===== config.mk =====
export PLATFORM = asap7
export DESIGN_NAME = mc_control_fsm_flat
export DESIGN_NICKNAME = d
export VERILOG_FILES = /design/src/rtl/mc_control_fsm_if.sv /design/src/rtl/mc_control_fsm.sv /design/src/flat_wrapper.sv
export SDC_FILE = /design/constraint.sdc
export NUM_CORES = 1
export LEC_CHECK = 0
export ABC_AREA = 0
export BUFFER_PORTS_ARGS = -buffer_cell BUFx2_ASAP7_75t_R
export CAP_MARGIN = 20
export CORE_UTILIZATION = 54
export CORNER = WC
export CTS_CLUSTER_SIZE = 8
export DETAILED_ROUTE_END_ITERATION = 6
export GPL_ROUTABILITY_DRIVEN = 0
export PLACE_DENSITY = 0.88
export SKIP_CTS_REPAIR_TIMING = 1
export SLEW_MARGIN = 40
export SYNTH_ARGS = -nofsm -noshare
export SYNTH_HDL_FRONTEND = slang
export SYNTH_SLANG_ARGS = --single-unit

===== constraint.sdc =====
# times in ps, capacitances in fF
create_clock -name clock -period 650 [get_ports clock]
set_input_delay 130 -clock clock [delete_from_list [all_inputs] [get_ports clock]]
set_output_delay 130 -clock clock [all_outputs]
set_load 0.5 [all_outputs]

===== src/rtl/mc_control_fsm_if.sv =====
// Control bus between the multicycle controller and its datapath.
// The master modport is the controller; the slave modport is the datapath side.
interface mc_control_fsm_if;
  logic [31:0] instr;
  logic        zero;

  logic        PCWrite;
  logic        IorD;
  logic        IRWrite;
  logic        ALUSrcA;
  logic        memToReg;
  logic        memWrite;
  logic        regDst;
  logic        regWriteEnable;
  logic        jump;
  logic        jumpReg;
  logic        branchEnable;
  logic [1:0]  ALUSrcB;
  logic [1:0]  PCSrc;
  logic [4:0]  ALUControl;
  logic [3:0]  state;
  logic [31:0] instrCount;
  logic        illegal;

  modport master (
    input  instr, zero,
    output PCWrite, IorD, IRWrite, ALUSrcA, memToReg, memWrite, regDst,
           regWriteEnable, jump, jumpReg, branchEnable, ALUSrcB, PCSrc,
           ALUControl, state, instrCount, illegal
  );

  modport slave (
    output instr, zero,
    input  PCWrite, IorD, IRWrite, ALUSrcA, memToReg, memWrite, regDst,
           regWriteEnable, jump, jumpReg, branchEnable, ALUSrcB, PCSrc,
           ALUControl, state, instrCount, illegal
  );
endinterface


===== src/rtl/mc_control_fsm.sv =====
// Multicycle MIPS-style control FSM with registered Moore outputs and a retire counter.
// Define MC_CONTROL_BNE_EN to decode bne (opcode 000101) through the branch compare states.
module mc_control_fsm (
  input  logic             clock,
  input  logic             resetN,
  mc_control_fsm_if.master bus
);

  typedef enum logic [3:0] {
    S_FETCH  = 4'd0,
    S_DECODE = 4'd1,
    S_MEMADR = 4'd2,
    S_MEMRD  = 4'd3,
    S_MEMWB  = 4'd4,
    S_MEMWR  = 4'd5,
    S_EXEC   = 4'd6,
    S_ALUWB  = 4'd7,
    S_BRCMP  = 4'd8,
    S_BRTAKE = 4'd9,
    S_ADDIEX = 4'd10,
    S_ADDIWB = 4'd11,
    S_JUMP   = 4'd12,
    S_JR     = 4'd13,
    S_JAL    = 4'd14
  } state_e;

  typedef struct packed {
    logic       pc_write;
    logic       iord;
    logic       ir_write;
    logic       alu_src_a;
    logic       mem_to_reg;
    logic       mem_write;
    logic       reg_dst;
    logic       reg_write;
    logic       jump;
    logic       jump_reg;
    logic       branch_en;
    logic [1:0] alu_src_b;
    logic [1:0] pc_src;
    logic [4:0] alu_ctrl;
  } ctrl_t;

  localparam logic [5:0] OP_RTYPE = 6'b000000;
  localparam logic [5:0] OP_J     = 6'b000010;
  localparam logic [5:0] OP_JAL   = 6'b000011;
  localparam logic [5:0] OP_BEQ   = 6'b000100;
`ifdef MC_CONTROL_BNE_EN
  localparam logic [5:0] OP_BNE   = 6'b000101;
`endif
  localparam logic [5:0] OP_ADDI  = 6'b001000;
  localparam logic [5:0] OP_LW    = 6'b100011;
  localparam logic [5:0] OP_SW    = 6'b101011;
  localparam logic [5:0] F_JR     = 6'b001000;

  localparam logic [4:0] ALU_AND   = 5'b00000;
  localparam logic [4:0] ALU_OR    = 5'b00001;
  localparam logic [4:0] ALU_ADD   = 5'b00010;
  localparam logic [4:0] ALU_SUB   = 5'b00110;
  localparam logic [4:0] ALU_SLT   = 5'b00111;
  localparam logic [4:0] ALU_PASSA = 5'b01000;

  // Returns {supported, alu_op}; unsupported functs fall back to ADD.
  function automatic logic [5:0] funct_to_alu(input logic [5:0] f);
    logic [5:0] r;
    case (f)
      6'b100000: r = {1'b1, ALU_ADD};
      6'b100010: r = {1'b1, ALU_SUB};
      6'b100100: r = {1'b1, ALU_AND};
      6'b100101: r = {1'b1, ALU_OR};
      6'b101010: r = {1'b1, ALU_SLT};
      default:   r = {1'b0, ALU_ADD};
    endcase
    return r;
  endfunction

  function automatic ctrl_t decode_ctrl(input state_e s, input logic [4:0] r_op);
    ctrl_t c;
    c          = '0;
    c.alu_ctrl = ALU_ADD;
    case (s)
      S_FETCH: begin
        c.ir_write  = 1'b1;
        c.pc_write  = 1'b1;
        c.alu_src_b = 2'b01;
      end
      S_MEMADR, S_ADDIEX: begin
        c.alu_src_a = 1'b1;
        c.alu_src_b = 2'b10;
      end
      S_MEMRD: begin
        c.iord      = 1'b1;
        c.alu_src_a = 1'b1;
        c.alu_src_b = 2'b10;
      end
      S_MEMWB: begin
        c.reg_write  = 1'b1;
        c.mem_to_reg = 1'b1;
      end
      S_MEMWR: begin
        c.mem_write = 1'b1;
        c.iord      = 1'b1;
        c.alu_src_a = 1'b1;
        c.alu_src_b = 2'b10;
      end
      S_EXEC: begin
        c.alu_src_a = 1'b1;
        c.alu_ctrl  = r_op;
      end
      S_ALUWB: begin
        c.alu_src_a = 1'b1;
        c.alu_ctrl  = r_op;
        c.reg_write = 1'b1;
        c.reg_dst   = 1'b1;
      end
      S_BRCMP: begin
        c.alu_src_a = 1'b1;
        c.alu_ctrl  = ALU_SUB;
        c.branch_en = 1'b1;
      end
      S_BRTAKE: begin
        c.pc_write  = 1'b1;
        c.alu_src_b = 2'b11;
      end
      S_ADDIWB: begin
        c.alu_src_a = 1'b1;
        c.alu_src_b = 2'b10;
        c.reg_write = 1'b1;
      end
      S_JUMP: begin
        c.pc_write = 1'b1;
        c.pc_src   = 2'b10;
      end
      S_JR: begin
        c.pc_write = 1'b1;
        c.jump_reg = 1'b1;
        c.pc_src   = 2'b10;
      end
      S_JAL: begin
        c.reg_write = 1'b1;
        c.jump      = 1'b1;
        c.pc_write  = 1'b1;
        c.alu_ctrl  = ALU_PASSA;
        c.pc_src    = 2'b10;
      end
      default: ;
    endcase
    return c;
  endfunction

  state_e      state_q, state_d;
  ctrl_t       ctrl_q, ctrl_d;
  logic [31:0] instr_count_q, instr_count_d;
  logic        illegal_q, illegal_d;
  logic        taken_q, taken_d;

  logic [5:0]  opcode;
  logic [5:0]  funct;
  logic        alu_ok;
  logic [4:0]  alu_op;
  logic        br_taken;
  logic        retire;
  logic        unused_instr_bits;

  assign opcode            = bus.instr[31:26];
  assign funct             = bus.instr[5:0];
  assign unused_instr_bits = ^bus.instr[25:6];
  assign {alu_ok, alu_op}  = funct_to_alu(funct);

`ifdef MC_CONTROL_BNE_EN
  assign br_taken = (opcode == OP_BNE) ? ~bus.zero : bus.zero;
`else
  assign br_taken = bus.zero;
`endif

  // NOTE: every variable gets a default before the case so no path leaves it unassigned (no latches).
  always_comb begin
    state_d   = state_q;
    illegal_d = illegal_q;
    taken_d   = taken_q;
    retire    = 1'b0;

    case (state_q)
      S_FETCH:  state_d = S_DECODE;
      S_DECODE: begin
        case (opcode)
          OP_LW, OP_SW: state_d = S_MEMADR;
          OP_RTYPE:     state_d = (funct == F_JR) ? S_JR : S_EXEC;
          OP_BEQ:       state_d = S_BRCMP;
`ifdef MC_CONTROL_BNE_EN
          OP_BNE:       state_d = S_BRCMP;
`endif
          OP_ADDI:      state_d = S_ADDIEX;
          OP_J:         state_d = S_JUMP;
          OP_JAL:       state_d = S_JAL;
          default: begin
            state_d   = S_FETCH;
            illegal_d = 1'b1;
          end
        endcase
      end
      S_MEMADR: state_d = (opcode == OP_SW) ? S_MEMWR : S_MEMRD;
      S_MEMRD:  state_d = S_MEMWB;
      S_EXEC: begin
        if (alu_ok) begin
          state_d = S_ALUWB;
        end else begin
          state_d   = S_FETCH;
          illegal_d = 1'b1;
        end
      end
      S_BRCMP: begin
        taken_d = br_taken;
        if (br_taken) begin
          state_d = S_BRTAKE;
        end else begin
          state_d = S_FETCH;
          retire  = 1'b1;
        end
      end
      S_BRTAKE: begin
        // Only reachable with the flag set; it still qualifies the retire.
        state_d = S_FETCH;
        retire  = taken_q;
      end
      S_ADDIEX: state_d = S_ADDIWB;
      S_MEMWB, S_MEMWR, S_ALUWB, S_ADDIWB, S_JUMP, S_JR, S_JAL: begin
        state_d = S_FETCH;
        retire  = 1'b1;
      end
      default:  state_d = S_FETCH;
    endcase

    instr_count_d = instr_count_q + {31'd0, retire};
    // Outputs are decoded from the next state so they line up with state_q after the edge.
    ctrl_d        = decode_ctrl(state_d, alu_op);
  end

  // NOTE: sequential state uses non-blocking assignments so all flops update from pre-edge values.
  always_ff @(posedge clock or negedge resetN) begin
    if (!resetN) begin
      state_q       <= S_FETCH;
      ctrl_q        <= decode_ctrl(S_FETCH, ALU_ADD);
      instr_count_q <= '0;
      illegal_q     <= 1'b0;
      taken_q       <= 1'b0;
    end else begin
      state_q       <= state_d;
      ctrl_q        <= ctrl_d;
      instr_count_q <= instr_count_d;
      illegal_q     <= illegal_d;
      taken_q       <= taken_d;
    end
  end

  assign bus.PCWrite        = ctrl_q.pc_write;
  assign bus.IorD           = ctrl_q.iord;
  assign bus.IRWrite        = ctrl_q.ir_write;
  assign bus.ALUSrcA        = ctrl_q.alu_src_a;
  assign bus.memToReg       = ctrl_q.mem_to_reg;
  assign bus.memWrite       = ctrl_q.mem_write;
  assign bus.regDst         = ctrl_q.reg_dst;
  assign bus.regWriteEnable = ctrl_q.reg_write;
  assign bus.jump           = ctrl_q.jump;
  assign bus.jumpReg        = ctrl_q.jump_reg;
  assign bus.branchEnable   = ctrl_q.branch_en;
  assign bus.ALUSrcB        = ctrl_q.alu_src_b;
  assign bus.PCSrc          = ctrl_q.pc_src;
  assign bus.ALUControl     = ctrl_q.alu_ctrl;
  assign bus.state          = state_q;
  assign bus.instrCount     = instr_count_q;
  assign bus.illegal        = illegal_q;

endmodule


===== src/flat_wrapper.sv =====
// flat-port wrapper written by rule: the top's interface ports become plain ports
module mc_control_fsm_flat 
  (clock, resetN, bus_instr, bus_zero, bus_PCWrite, bus_IorD, bus_IRWrite, bus_ALUSrcA, bus_memToReg, bus_memWrite, bus_regDst, bus_regWriteEnable, bus_jump, bus_jumpReg, bus_branchEnable, bus_ALUSrcB, bus_PCSrc, bus_ALUControl, bus_state, bus_instrCount, bus_illegal);
  mc_control_fsm_if bus_i ();
  input  logic clock;
  input  logic resetN;
  input wire logic [$bits(bus_i.instr)-1:0] bus_instr;
  input wire logic [$bits(bus_i.zero)-1:0] bus_zero;
  output wire logic [$bits(bus_i.PCWrite)-1:0] bus_PCWrite;
  output wire logic [$bits(bus_i.IorD)-1:0] bus_IorD;
  output wire logic [$bits(bus_i.IRWrite)-1:0] bus_IRWrite;
  output wire logic [$bits(bus_i.ALUSrcA)-1:0] bus_ALUSrcA;
  output wire logic [$bits(bus_i.memToReg)-1:0] bus_memToReg;
  output wire logic [$bits(bus_i.memWrite)-1:0] bus_memWrite;
  output wire logic [$bits(bus_i.regDst)-1:0] bus_regDst;
  output wire logic [$bits(bus_i.regWriteEnable)-1:0] bus_regWriteEnable;
  output wire logic [$bits(bus_i.jump)-1:0] bus_jump;
  output wire logic [$bits(bus_i.jumpReg)-1:0] bus_jumpReg;
  output wire logic [$bits(bus_i.branchEnable)-1:0] bus_branchEnable;
  output wire logic [$bits(bus_i.ALUSrcB)-1:0] bus_ALUSrcB;
  output wire logic [$bits(bus_i.PCSrc)-1:0] bus_PCSrc;
  output wire logic [$bits(bus_i.ALUControl)-1:0] bus_ALUControl;
  output wire logic [$bits(bus_i.state)-1:0] bus_state;
  output wire logic [$bits(bus_i.instrCount)-1:0] bus_instrCount;
  output wire logic [$bits(bus_i.illegal)-1:0] bus_illegal;
  assign bus_i.instr = bus_instr;
  assign bus_i.zero = bus_zero;
  assign bus_PCWrite = bus_i.PCWrite;
  assign bus_IorD = bus_i.IorD;
  assign bus_IRWrite = bus_i.IRWrite;
  assign bus_ALUSrcA = bus_i.ALUSrcA;
  assign bus_memToReg = bus_i.memToReg;
  assign bus_memWrite = bus_i.memWrite;
  assign bus_regDst = bus_i.regDst;
  assign bus_regWriteEnable = bus_i.regWriteEnable;
  assign bus_jump = bus_i.jump;
  assign bus_jumpReg = bus_i.jumpReg;
  assign bus_branchEnable = bus_i.branchEnable;
  assign bus_ALUSrcB = bus_i.ALUSrcB;
  assign bus_PCSrc = bus_i.PCSrc;
  assign bus_ALUControl = bus_i.ALUControl;
  assign bus_state = bus_i.state;
  assign bus_instrCount = bus_i.instrCount;
  assign bus_illegal = bus_i.illegal;
  mc_control_fsm u_core (.clock(clock), .resetN(resetN), .bus(bus_i));
endmodule

==> results of run 1 <==
## power by group through the flow
| stage | Sequential, uW | Clock [uW] | Combinational (uW) |
|---|---|---|---|
| floorplan | 86.9 | 0 | 48.0 |
| global placement | 90.6 | 0 | 57.8 |
| detailed placement | 90.9 | 0 | 58.6 |
| CTS | 88.7 | 37.4 | 58.8 |
| global route | 89.8 | 39.3 | 62.0 |
| finish | 88.7 | 36.9 | 58.6 |
## layout by cell type, fill, tap and decap left out, drive strengths merged
master	n
BUF	77
INV	70
DFFASRHQN	55
TIEHI	55
XNOR2	29
OR4	19
OR3	19
NOR2	15
AND3	12
AND2	10
OR5	9
AND4	9
OR2	7
NAND2	7
AO221	6
OA21	4
AO21	4
OAI21	3
AO32	3
AOI211	3
AND5	2
TIELO	2
OA211	1
NOR3	1
NAND3	1
OAI22	1
AOI21	1
## cell usage after synthesis, types with 5 or more instances
master / n / area, um2
XNOR2x1: 14 / 2.449
OR3x1: 18 / 1.575
AND2x2: 10 / 0.8748
OR2x2: 7 / 0.6124
OR5x1: 9 / 1.050
AND3x1: 11 / 0.9623
AND4x1: 7 / 0.7144
XNOR2x2: 15 / 2.406
INVx2: 5 / 0.2916
NAND2x1: 7 / 0.6124
AO221x1: 6 / 0.8748
OR4x1: 18 / 1.837
BUFx2: 7 / 0.5103
DFFASRHQNx1: 55 / 20.85
BUFx6f: 5 / 0.7290
NOR2x1: 15 / 1.312
INVx1: 64 / 2.799
## sequential cells by signal, summed over array words and instances, names as in the netlist
signal and count:
u_core.bus.ALUControl 4, u_core.bus.ALUSrcA 1, u_core.bus.ALUSrcB 2, u_core.bus.IRWrite 1, u_core.bus.IorD 1, u_core.bus.PCSrc 1, u_core.bus.PCWrite 1, u_core.bus.branchEnable 1
u_core.bus.illegal 1, u_core.bus.instrCount 32, u_core.bus.jumpReg 1, u_core.bus.memToReg 1, u_core.bus.memWrite 1, u_core.bus.regDst 1, u_core.bus.regWriteEnable 1, u_core.bus.state 4
u_core.taken_q 1
## per-stage QoR
| stage | std cells | util | hold WS [ps] |
|---|---|---|---|
| after floorplan | 361 | - | 87.16 |
| after global placement | 483 | 0.6514 | 100.5 |
| after detailed placement | 483 | 0.6514 | 101.1 |
| after CTS | 491 | 0.6605 | 58.75 |
| after global routing | 491 | 0.6607 | 53.58 |
| final | 491 | 0.6607 | 55.82 |
## final cells by class
cell class	count	area (um2)
clock buffers	7	0.6415
well taps	66	1.925
clock inverters	1	0.08748
inverters	69	3.091
fillers	423	27.26
multi-input cells	166	18.87
tie cells	57	2.493
repair buffers	70	5.132
flip-flops and latches	55	20.85
## worst max path at each step
stage / from / to / slack, ps / cells after the start
after floorplan: u_core.bus.state[3] / u_core.bus.instrCount[31] / 149 / 8
after global placement: u_core.bus.state[1] / u_core.bus.instrCount[13] / 91 / 6
after detailed placement: u_core.bus.state[1] / u_core.bus.instrCount[13] / 87 / 6
after CTS: u_core.bus.state[2] / u_core.bus.instrCount[13] / 78 / 6
after global routing: u_core.bus.state[2] / u_core.bus.instrCount[13] / 62 / 6
final: u_core.bus.state[2] / u_core.bus.instrCount[13] / 73 / 6
## critical path, stage by stage (launching register included)
cell         delay (ps)
DFFASRHQNx1         150
OR2x2                51
AO221x1              43
AO21x1               60
OR3x2               112
OR5x1                85
XNOR2x2              46
## cells by family after synthesis
family                    Yosys count  share of synthesized area
xor gates and xnor gates           29                     0.1096
DFF                                55                     0.4705
other                               2                   0.001974
AOI/OAI and AO/OA                  26                    0.07338
and+or+nand+nor                   111                     0.2428
buffers and inverters              83                     0.1017
## routing by layer
| layer | track usage | wire [um] | share of wire |
|---|---|---|---|
| M2 | 0.1592 | 253 | 0.33 |
| M3 | 0.1752 | 410 | 0.53 |
| M4 | 0.02332 | 70 | 0.091 |
| M5 | 0.02867 | 32 | 0.042 |
| M6 | 0 | 0 | 0 |
| M7 | 0 | 0 | 0 |
==> results.txt, run 1 <==
In this run the critical register-to-register path is captured at u_core.bus.instrCount[13]. The summed instance area of the synthesized netlist came out at 44.31 um2. The worst hold path belongs to the class input port to async pin. The fraction of the cycle the final worst path needs is 0.8877. The worst setup path category is flip-flop to flip-flop. The final layout contains 459 nets. The internal power is 121.5 uW. The startpoint of the worst register-to-register path is u_core.bus.state[2].

The effective utilization at floorplan came out at 0.5514. The fraction of the yosys area taken by sequential cells is 0.4705. Setup slack closes at approximately 73 ps.

The count of H-tree levels built during CTS came out at 2. The post-detailed-placement half-perimeter wirelength came out at 612.7 um. The worst-case vdd ir drop came out at around 0.0010 V. The total of max-cap violations came out at 0.

The tree is rooted in a BUFx2. The largest clock skew in the final design is 11.31 ps. The via density per instance is slightly above 6. The total grt overflow came out at 0. The pre-CTS worst setup slack came out at 86.63 ps. The switching share of total power came out at 0.3372. For this run, the number of Yosys warnings is 1. The count of input and output buffers is ~70. The length of the first detailed-routing pass in iterations came out at 3. The global-route total usage across every layer came out at 0.07931. The flow ran to the end, and the final reports show no timing, DRC or antenna violations.

The combinational power share is 0.318. The area of the core came out at roughly 80 um2. The number of hold violations in the final report came out at 0. STA puts the critical path data required time at approximately 700 ps. The sum of negative setup slack is 0 ps.

The max-slew violation total from the final report came out at 0. Setup repair after global routing left no endpoint under its margin. The number of standard-cell rows in the floorplan came out at 33. TritonCTS built the clock tree.

The number of library cell types mapped by synthesis is 36. The synthesized area per cell is 0.1448 um2. The DRC marker count from the first detailed-route iteration is 76.

In this run the tightest slew margin relative to its limit is 0.5400. The switching power summed over all nets is between 60 and 70 uW. In this run, synthesis produced a sequential element count of 55. Relative to the synthesized area, the layout overhead comes to 19.81%. The final antenna-violating net count is 0. The CTS clock-pin slew for the worst setup and hold paths came out at about 76 ps. The smallest clock period supported by the final layout is computed as a little under 600 ps. During I/O placement, the number of pins put on the boundary was 92. Along the worst path, the maximum fanout reaches 23. The power consumption came out at 184.2 uW. The horizontal die dimension is 11.06 um.

The count of antenna diodes in the layout came out at 0. The total number of vias is between 3000 and 4000. The fraction of power consumed by the clock network is 0.200. The share of total power dissipated in sequential elements is 0.482. Buffers inserted during clock tree synthesis total 5.

The final routed DRC violation total is 0. Static timing analysis puts the maximum clock frequency at 1.733 GHz. The largest buffer count on any clock path came out at 2. The worst setup path is launched from a flip-flop. The global-route wire length before repair is about 1300 um.

For the pin with the worst max-slew slack, the measured transition is 147.2 ps. The final design instance area without fill came out at ~53 um2. For flop-to-flop paths, the worst setup slack is 73 ps. The placed instance area came out at approximately 52 um2. The number of sinks handled by clock tree synthesis came out at between 50 and 60.

The critical path endpoint category is a flip-flop. The full die area is about 120 um2. The latest clock arrival within the worst-skew pair is 88 ps. The leakage power came out at 0.5611 uW. The overall die height came out at around 11 um. Among all flip-flop cells after synthesis, the most frequent one is DFFASRHQNx1.

The via count of the first global-routing pass came out at around 2900. For the worst setup path, the data arrival time is 641 ps. The cell count after synthesis came out at roughly 300. The power per unit of standard cell area is between 3000 and 4000 nW/um2. The share of synthesized registers carrying an async set or reset is 1.000. The number of cells on the worst reg-to-reg path is 6. The maximum number of pins on one net before global-route repair is 42. The average detailed-routed wire length per instance is 1.562 um. The fraction of layout instances using a drive strength above 1 came out at 0.2965. The post-detailed-routing wire length came out at around 770 um. Setup violations remaining at the end of the flow were counted as 0.
Note: power is estimated with default switching activity, not from simulation.
==> run 2, diff against run 1 <==
BUFFER_PORTS_ARGS = default   (was -buffer_cell BUFx2_ASAP7_75t_R)
CORE_UTILIZATION = 63   (was 54)
DONT_BUFFER_PORTS = 1   (was default)
PLACE_DENSITY = 0.87   (was 0.88)
==> run 2 against run 1 <==
Net effect:
- sequential power barely moved
- clock-buffer cell count rose by 1
- routed wire length fell by 2.7%
- sequential share of layout area rose by 3.9 points
- first-iteration DRC count rose by 25%
- critical path depth did not move
- die area fell by 12%
- largest power group unchanged
- highest routed layer unchanged
==> results.txt, run 2 (same netlist as run 1, synthesis figures left out) <==
Outcome: complete, no violations (unchanged). RSZ-0062 raised after global routing: false (unchanged). The post-detailed-routing wire length is 746 um (was 767 um). The number of buffers inserted during clock tree synthesis is 5 (unchanged). The power per unit of standard cell area is 3718 nW/um2 (was 3470 nW/um2). The overall die height was 10.39 um (was 11.06 um).

The area of the core is 67.36 um2 (was 80.35 um2). The full die area came out at 107.9 um2 (was 122.3 um2). The internal reg-to-reg setup slack is 103 ps (was 73 ps). The total of max-cap violations is 0 (unchanged). The number of flip-flops under the largest register name came out at 32 (unchanged). The number of sinks handled by clock tree synthesis is 55 (unchanged). The number of standard-cell rows in the floorplan is 30 (was 33).

The largest buffer count on any clock path came out at 2 (unchanged). The detailed-routed wire length on M4 is 99 um (was 70 um). The cell at the root of the clock tree is BUFx2 (unchanged). The fraction of layout instances using a drive strength above 1 is 0.1625 (was 0.2965). The post-detailed-placement half-perimeter wirelength was 591.2 um (was 612.7 um). The DRC marker count from the first detailed-route iteration came out at 95 (was 76). The effective utilization at floorplan came out at 0.6578 (was 0.5514). The cell count of the worst reg-to-reg path is 6 (unchanged). The commonest non-fill, non-tap cell in the layout was INVx1 (was BUFx2). The worst hold slack after final layout came to 37.68 ps (was 55.82 ps). The type of the worst min-delay path is input port to async pin (unchanged). The average detailed-routed wire length per instance was 1.789 um (was 1.562 um). The latest clock arrival within the worst-skew pair came out at 87 ps (was 88 ps).

The via count of the first global-routing pass came to 2641 (was 2938). The wire length on M2 is 212 um (was 253 um). The wire length on M3 was 392 um (was 410 um). The worst-case vdd ir drop is 0.001154 V (was 0.001035 V). The worst setup path category was flip-flop to flip-flop (unchanged). The sum of negative setup slack came out at 0 ps (unchanged).

The actual transition at the worst max-transition pin came to 144.0 ps (was 147.2 ps). The data arrival time at the worst-slack endpoint was 609 ps (was 641 ps). The count of H-tree levels built during CTS is 2 (unchanged). The count of antenna diodes in the layout is 0 (unchanged). The total number of vias is 2841 (was 3018). The largest clock skew in the final design was 9.469 ps (was 11.31 ps).

The element type at the critical path start is a flip-flop (unchanged). The max-slew violation total from the final report is 0 (unchanged). The global-route wire length before repair came out at 1211 um (was 1291 um). The count of input and output buffers came out at 0 (was 69).

The highest achievable clock rate is 1.828 GHz (was 1.733 GHz). The startpoint of the worst register-to-register path is u_core.bus.state[2] (unchanged). The CTS clock-pin slew for the worst setup and hold paths is 68 ps (was 76 ps). The number of hold violations in the final report was 0 (unchanged). Commonest non-fill, non-tap cells in the layout: INVx1, DFFASRHQNx1, TIEHIx1 (was BUFx2, INVx1, DFFASRHQNx1, TIEHIx1). The total number of nets in the final design came out at 391 (was 459). The fraction of the cycle the final worst path needs is 0.8415 (was 0.8877). The clock period minus final worst setup slack is 547.0 ps (was 577.0 ps). The worst flop-to-flop path endpoint is u_core.bus.instrCount[13] (unchanged). The final number of setup-violating endpoints is 0 (unchanged).

The critical path endpoint category is a flip-flop (unchanged). The maximum fanout count along the critical path came to 23 (unchanged). The final routed DRC violation total is 0 (unchanged). The area growth from synthesis to final layout is 8.949% (was 19.81%). The length of the first detailed-routing pass in iterations came out at 4 (was 3). The headroom to the max-slew limit came out at 0.5501 (was 0.5400). The clock tree from TritonCTS was built (unchanged).

The data required time at the worst endpoint came out at 712 ps (was 714 ps). The leakage power came out at 0.4638 uW (was 0.5611 uW). The horizontal die dimension came to 10.39 um (was 11.06 um). The total grt overflow was 0 (unchanged). The global-route total usage across every layer was 0.08564 (was 0.07931). The via density per instance is 6.813 (was 6.147). The final antenna-violating net count is 0 (unchanged). The maximum number of pins on one net before global-route repair came out at 56 (was 42). The number of ports placed on the die boundary came to 92 (unchanged).
[run 2: changes by cell type in the layout (fill, tap and decap cells not counted)]
cell and change:
BUFx2 -69, BUFx10 +2, BUFx4 -1, BUFx8 +1, INVx4 -1
[run 2: how the worst max path moves through the flow]
stage | from | end | cells past startpoint
5_1_grt | u_core.bus.state[2] | u_core.bus.instrCount[13] | 6
4_1_cts | u_core.bus.state[2] | u_core.bus.instrCount[13] | 6
6_report | u_core.bus.state[2] | u_core.bus.instrCount[13] | 6
2_1_floorplan | u_core.bus.state[3] | u_core.bus.instrCount[31] | 8
3_5_place_dp | u_core.bus.state[2] | u_core.bus.instrCount[21] | 6
3_3_place_gp | u_core.bus.state[2] | u_core.bus.instrCount[13] | 6
[run 2: cell type report]
cell class                      instances  area (um2)
Clock buffer                            8      0.9769
Fill cell                             333       19.09
Inverter                               69       3.091
Multi-Input combinational cell        166       18.87
Sequential cell                        55       20.85
Tap cell                               60       1.750
Tie cell                               57       2.493
Timing Repair Buffer                    2      0.2479
[run 2: critical path, stage by stage (launching register included)]
cell and delay (ps):
DFFASRHQNx1 152, OR2x2 52, AO221x1 43, AO21x1 39, OR3x2 100, OR5x1 85
XNOR2x2 46
[run 2: metrics by stage]
stage                 util  instance area (um2)  worst slack [ps]  std cells  power (uW)
floorplan                -                46.71             149.1        361       134.9
global placement    0.6996                47.12             115.8        408       134.5
detailed placement  0.6996                47.12             113.5        408       135.7
CTS                 0.7141                48.10             102.9        416       178.4
global route        0.7167                48.27             92.70        417       185.8
finish              0.7167                48.27             103.0        417       179.5
[run 2: power by group]
group,internal [uW],total [uW],leakage (uW),switching [uW]
sequential,78.2,88.7,0.138,10.4
combinational,21.9,46.2,0.309,24.0
clock,21.5,44.6,0.0174,23.1
[run 2: metal layers]
layer  track usage  vias up  share of wire
M1               -     1024              -
M2          0.1619     1532           0.28
M3          0.1861      227           0.53
M4         0.03533       58           0.13
M5         0.03366        0          0.055
M6               0        0              0
M7               0        -              0
==> run 3, diff against run 2 <==
clock period = 535 ps   (was 650 ps; I/O delays follow)
==> run 3 against run 2 <==
Net effect:
- clock power is 12% lower
- clock-buffer cell count fell by 3
- sequential share of layout area is 0.58 points lower
- via count hardly changed
- worst hold slack got worse by 28 ps
- clock skew grew 1.7 ps
- combinational power up 30%
- worst setup slack lost 94 ps
- die area unchanged
- critical endpoint is now u_core.bus.regWriteEnable
- largest power group unchanged
- total power rose by 14%
==> results.txt, run 3 (same netlist as run 1, synthesis figures left out) <==
The latest clock arrival within the worst-skew pair came to 88 ps (was 87 ps). The power per unit of standard cell area is 4182 nW/um2 (was 3718 nW/um2). The worst-case vdd ir drop came to 0.001404 V (was 0.001154 V).

The sum of negative setup slack is 0 ps (unchanged). The data required time at the worst endpoint is 599 ps (was 712 ps). The maximum cell stage delay along the critical path is 137 ps (was 152 ps). The final antenna-violating net count is 0 (unchanged).

The number of sinks handled by clock tree synthesis is 55 (unchanged). The final number of setup-violating endpoints is 0 (unchanged). The global-route total usage across every layer came out at 0.08319 (was 0.08564). The fraction of layout instances using a drive strength above 1 came out at 0.1919 (was 0.1625). The count of input and output buffers is 0 (unchanged). The final routed DRC violation total came to 0 (unchanged). The post-detailed-routing wire length came out at 736 um (was 746 um). Critical-path cell list: BUFx2, INVx2, AND4x1, AND3x1, NOR3x1, INVx2, AND4x2, OR4x2 (was OR2x2, AO221x1, AO21x1, OR3x2, OR5x1, XNOR2x2). The total number of nets in the final design is 404 (was 391). The number of ports placed on the die boundary is 92 (unchanged).

The fraction of the cycle the final worst path needs came out at 0.9837 (was 0.8415). The max-slew violation total from the final report is 0 (unchanged). The maximum number of pins on one net before global-route repair is 56 (unchanged). The clock period minus final worst setup slack is 526.3 ps (was 547.0 ps). Outcome: complete, no violations (unchanged).

The length of the first detailed-routing pass in iterations came to 4 (unchanged). The global-route wire length before repair came out at 1184 um (was 1211 um). The worst setup path category is flip-flop to flip-flop (unchanged). The count of antenna diodes in the layout is 0 (unchanged).

The actual transition at the worst max-transition pin is 144.4 ps (was 144.0 ps). The element type at the critical path start is a flip-flop (unchanged). The CTS clock-pin slew for the worst setup and hold paths was 74 ps (was 68 ps). The worst hold slack after final layout is 9.742 ps (was 37.68 ps). The number of buffers inserted during clock tree synthesis came out at 5 (unchanged). The average detailed-routed wire length per instance was 1.712 um (was 1.789 um).

The layout filler cell count came out at 334 (was 333). The total of max-cap violations was 0 (unchanged). The via count of the first global-routing pass was 2628 (was 2641). The number of flip-flops under the largest register name came out at 32 (unchanged). The effective utilization at floorplan came to 0.6578 (unchanged). Commonest non-fill, non-tap cells in the layout: INVx1, DFFASRHQNx1, TIEHIx1 (unchanged). The area of the core is 67.36 um2 (unchanged). Among the stages of the critical path, the cell type that occurs most often is INVx2. RSZ-0062 raised after global routing: false (unchanged). The horizontal die dimension came out at 10.39 um (unchanged). The largest clock skew in the final design is 11.13 ps (was 9.469 ps). The total number of vias came to 2840 (was 2841). The total grt overflow is 0 (unchanged). The overall die height is 10.39 um (unchanged). The cell at the root of the clock tree is BUFx2 (unchanged). The via density per instance was 6.605 (was 6.813). The worst-path cell with the longest stage delay is DFFASRHQNx1 (unchanged).

The total buffers and inverters traversed by the critical path came out at 3 (was 0). The critical path's top delay family is simple AND/OR/NAND/NOR gates (unchanged). The headroom to the max-slew limit is 0.5488 (was 0.5501). The leakage power is 0.4781 uW (was 0.4638 uW).

The full die area was 107.9 um2 (unchanged). The largest buffer count on any clock path came out at 2 (unchanged). The clock tree from TritonCTS was built (unchanged).

The data arrival time at the worst-slack endpoint came to 590 ps (was 609 ps). The DRC marker count from the first detailed-route iteration came out at 36 (was 95). The start point of the critical path is u_core.bus.state[2] (unchanged). The startpoint of the worst register-to-register path is u_core.bus.state[2] (unchanged).

The post-detailed-placement half-perimeter wirelength is 594.4 um (was 591.2 um). The maximum fanout count along the critical path is 6 (was 23). The highest achievable clock rate is 1.900 GHz (was 1.828 GHz).

The count of H-tree levels built during CTS was 2 (unchanged). The area growth from synthesis to final layout came out at 10.43% (was 8.949%). The critical path endpoint category is a flip-flop (unchanged). The number of standard-cell rows in the floorplan came out at 30 (unchanged). The commonest non-fill, non-tap cell in the layout was INVx1 (unchanged).

The type of the worst min-delay path was input port to async pin (unchanged). The number of hold violations in the final report was 0 (unchanged).
run 3: changes by cell type in the layout (fill, tap and decap cells not counted), sizes merged:
cell / before / now
BUF: 10 / 20
INV: 69 / 72
run 3: final timing paths:
path | end | slack [ps] | depth (start not counted)
min in group clock | u_core.taken_q | 13 | 1
worst max-delay path | u_core.bus.regWriteEnable | 9 | 8
worst max register to register | u_core.bus.regWriteEnable | 9 | 8
worst min register to register | u_core.bus.instrCount[31] | 102 | 2
worst min-delay path | u_core.bus.IorD | 10 | 1
max in group asynchronous | u_core.bus.ALUControl[1] | 436 | 1
run 3: per-layer routing:
metal | vias to the layer above | GRT usage | wire length, um
M1 | 1049 | - | -
M2 | 1541 | 0.1540 | 213
M3 | 206 | 0.1892 | 400
M4 | 44 | 0.03310 | 91
M5 | 0 | 0.02631 | 30
M6 | 0 | 0 | 0
M7 | - | 0 | 0
run 3: cell type report:
type                            count  area [um2]  share of cell area
Sequential cell                    55       20.85              0.4261
Multi-Input combinational cell    166       18.87              0.3856
Inverter                           69       3.091             0.06317
Tie cell                           57       2.493             0.05095
Tap cell                           60       1.750             0.03576
Timing Repair Buffer               15       1.283             0.02622
Clock buffer                        5      0.3645            0.007449
Clock inverter                      3      0.2333            0.004768
run 3: power breakdown:
group	leakage [uW]	switching [uW]	internal, uW
registers	0.138	10.3	95.0
logic	0.332	32.0	27.9
clock network	0.00825	29.3	9.85
run 3: worst reg2reg max path: cells and delay by family (launching register included):
family	cells	stage delay (ps)
and+or+nand+nor	5	262
buffers and inverters	3	105
DFF	1	137
run 3: per-stage QoR:
stage | cell area (um2) | total power [uW] | utilization | setup slack [ps] | std cells
6_report | 48.93 | 204.6 | 0.7264 | 8.722 | 430
5_1_grt | 48.93 | 211.6 | 0.7264 | 0.7187 | 430
4_1_cts | 48.54 | 203.5 | 0.7206 | 9.206 | 426
3_5_place_dp | 47.94 | 166.3 | 0.7117 | 21.97 | 418
3_3_place_gp | 47.94 | 165.1 | 0.7117 | 24.50 | 418
2_1_floorplan | 46.71 | 163.8 | - | 34.10 | 361
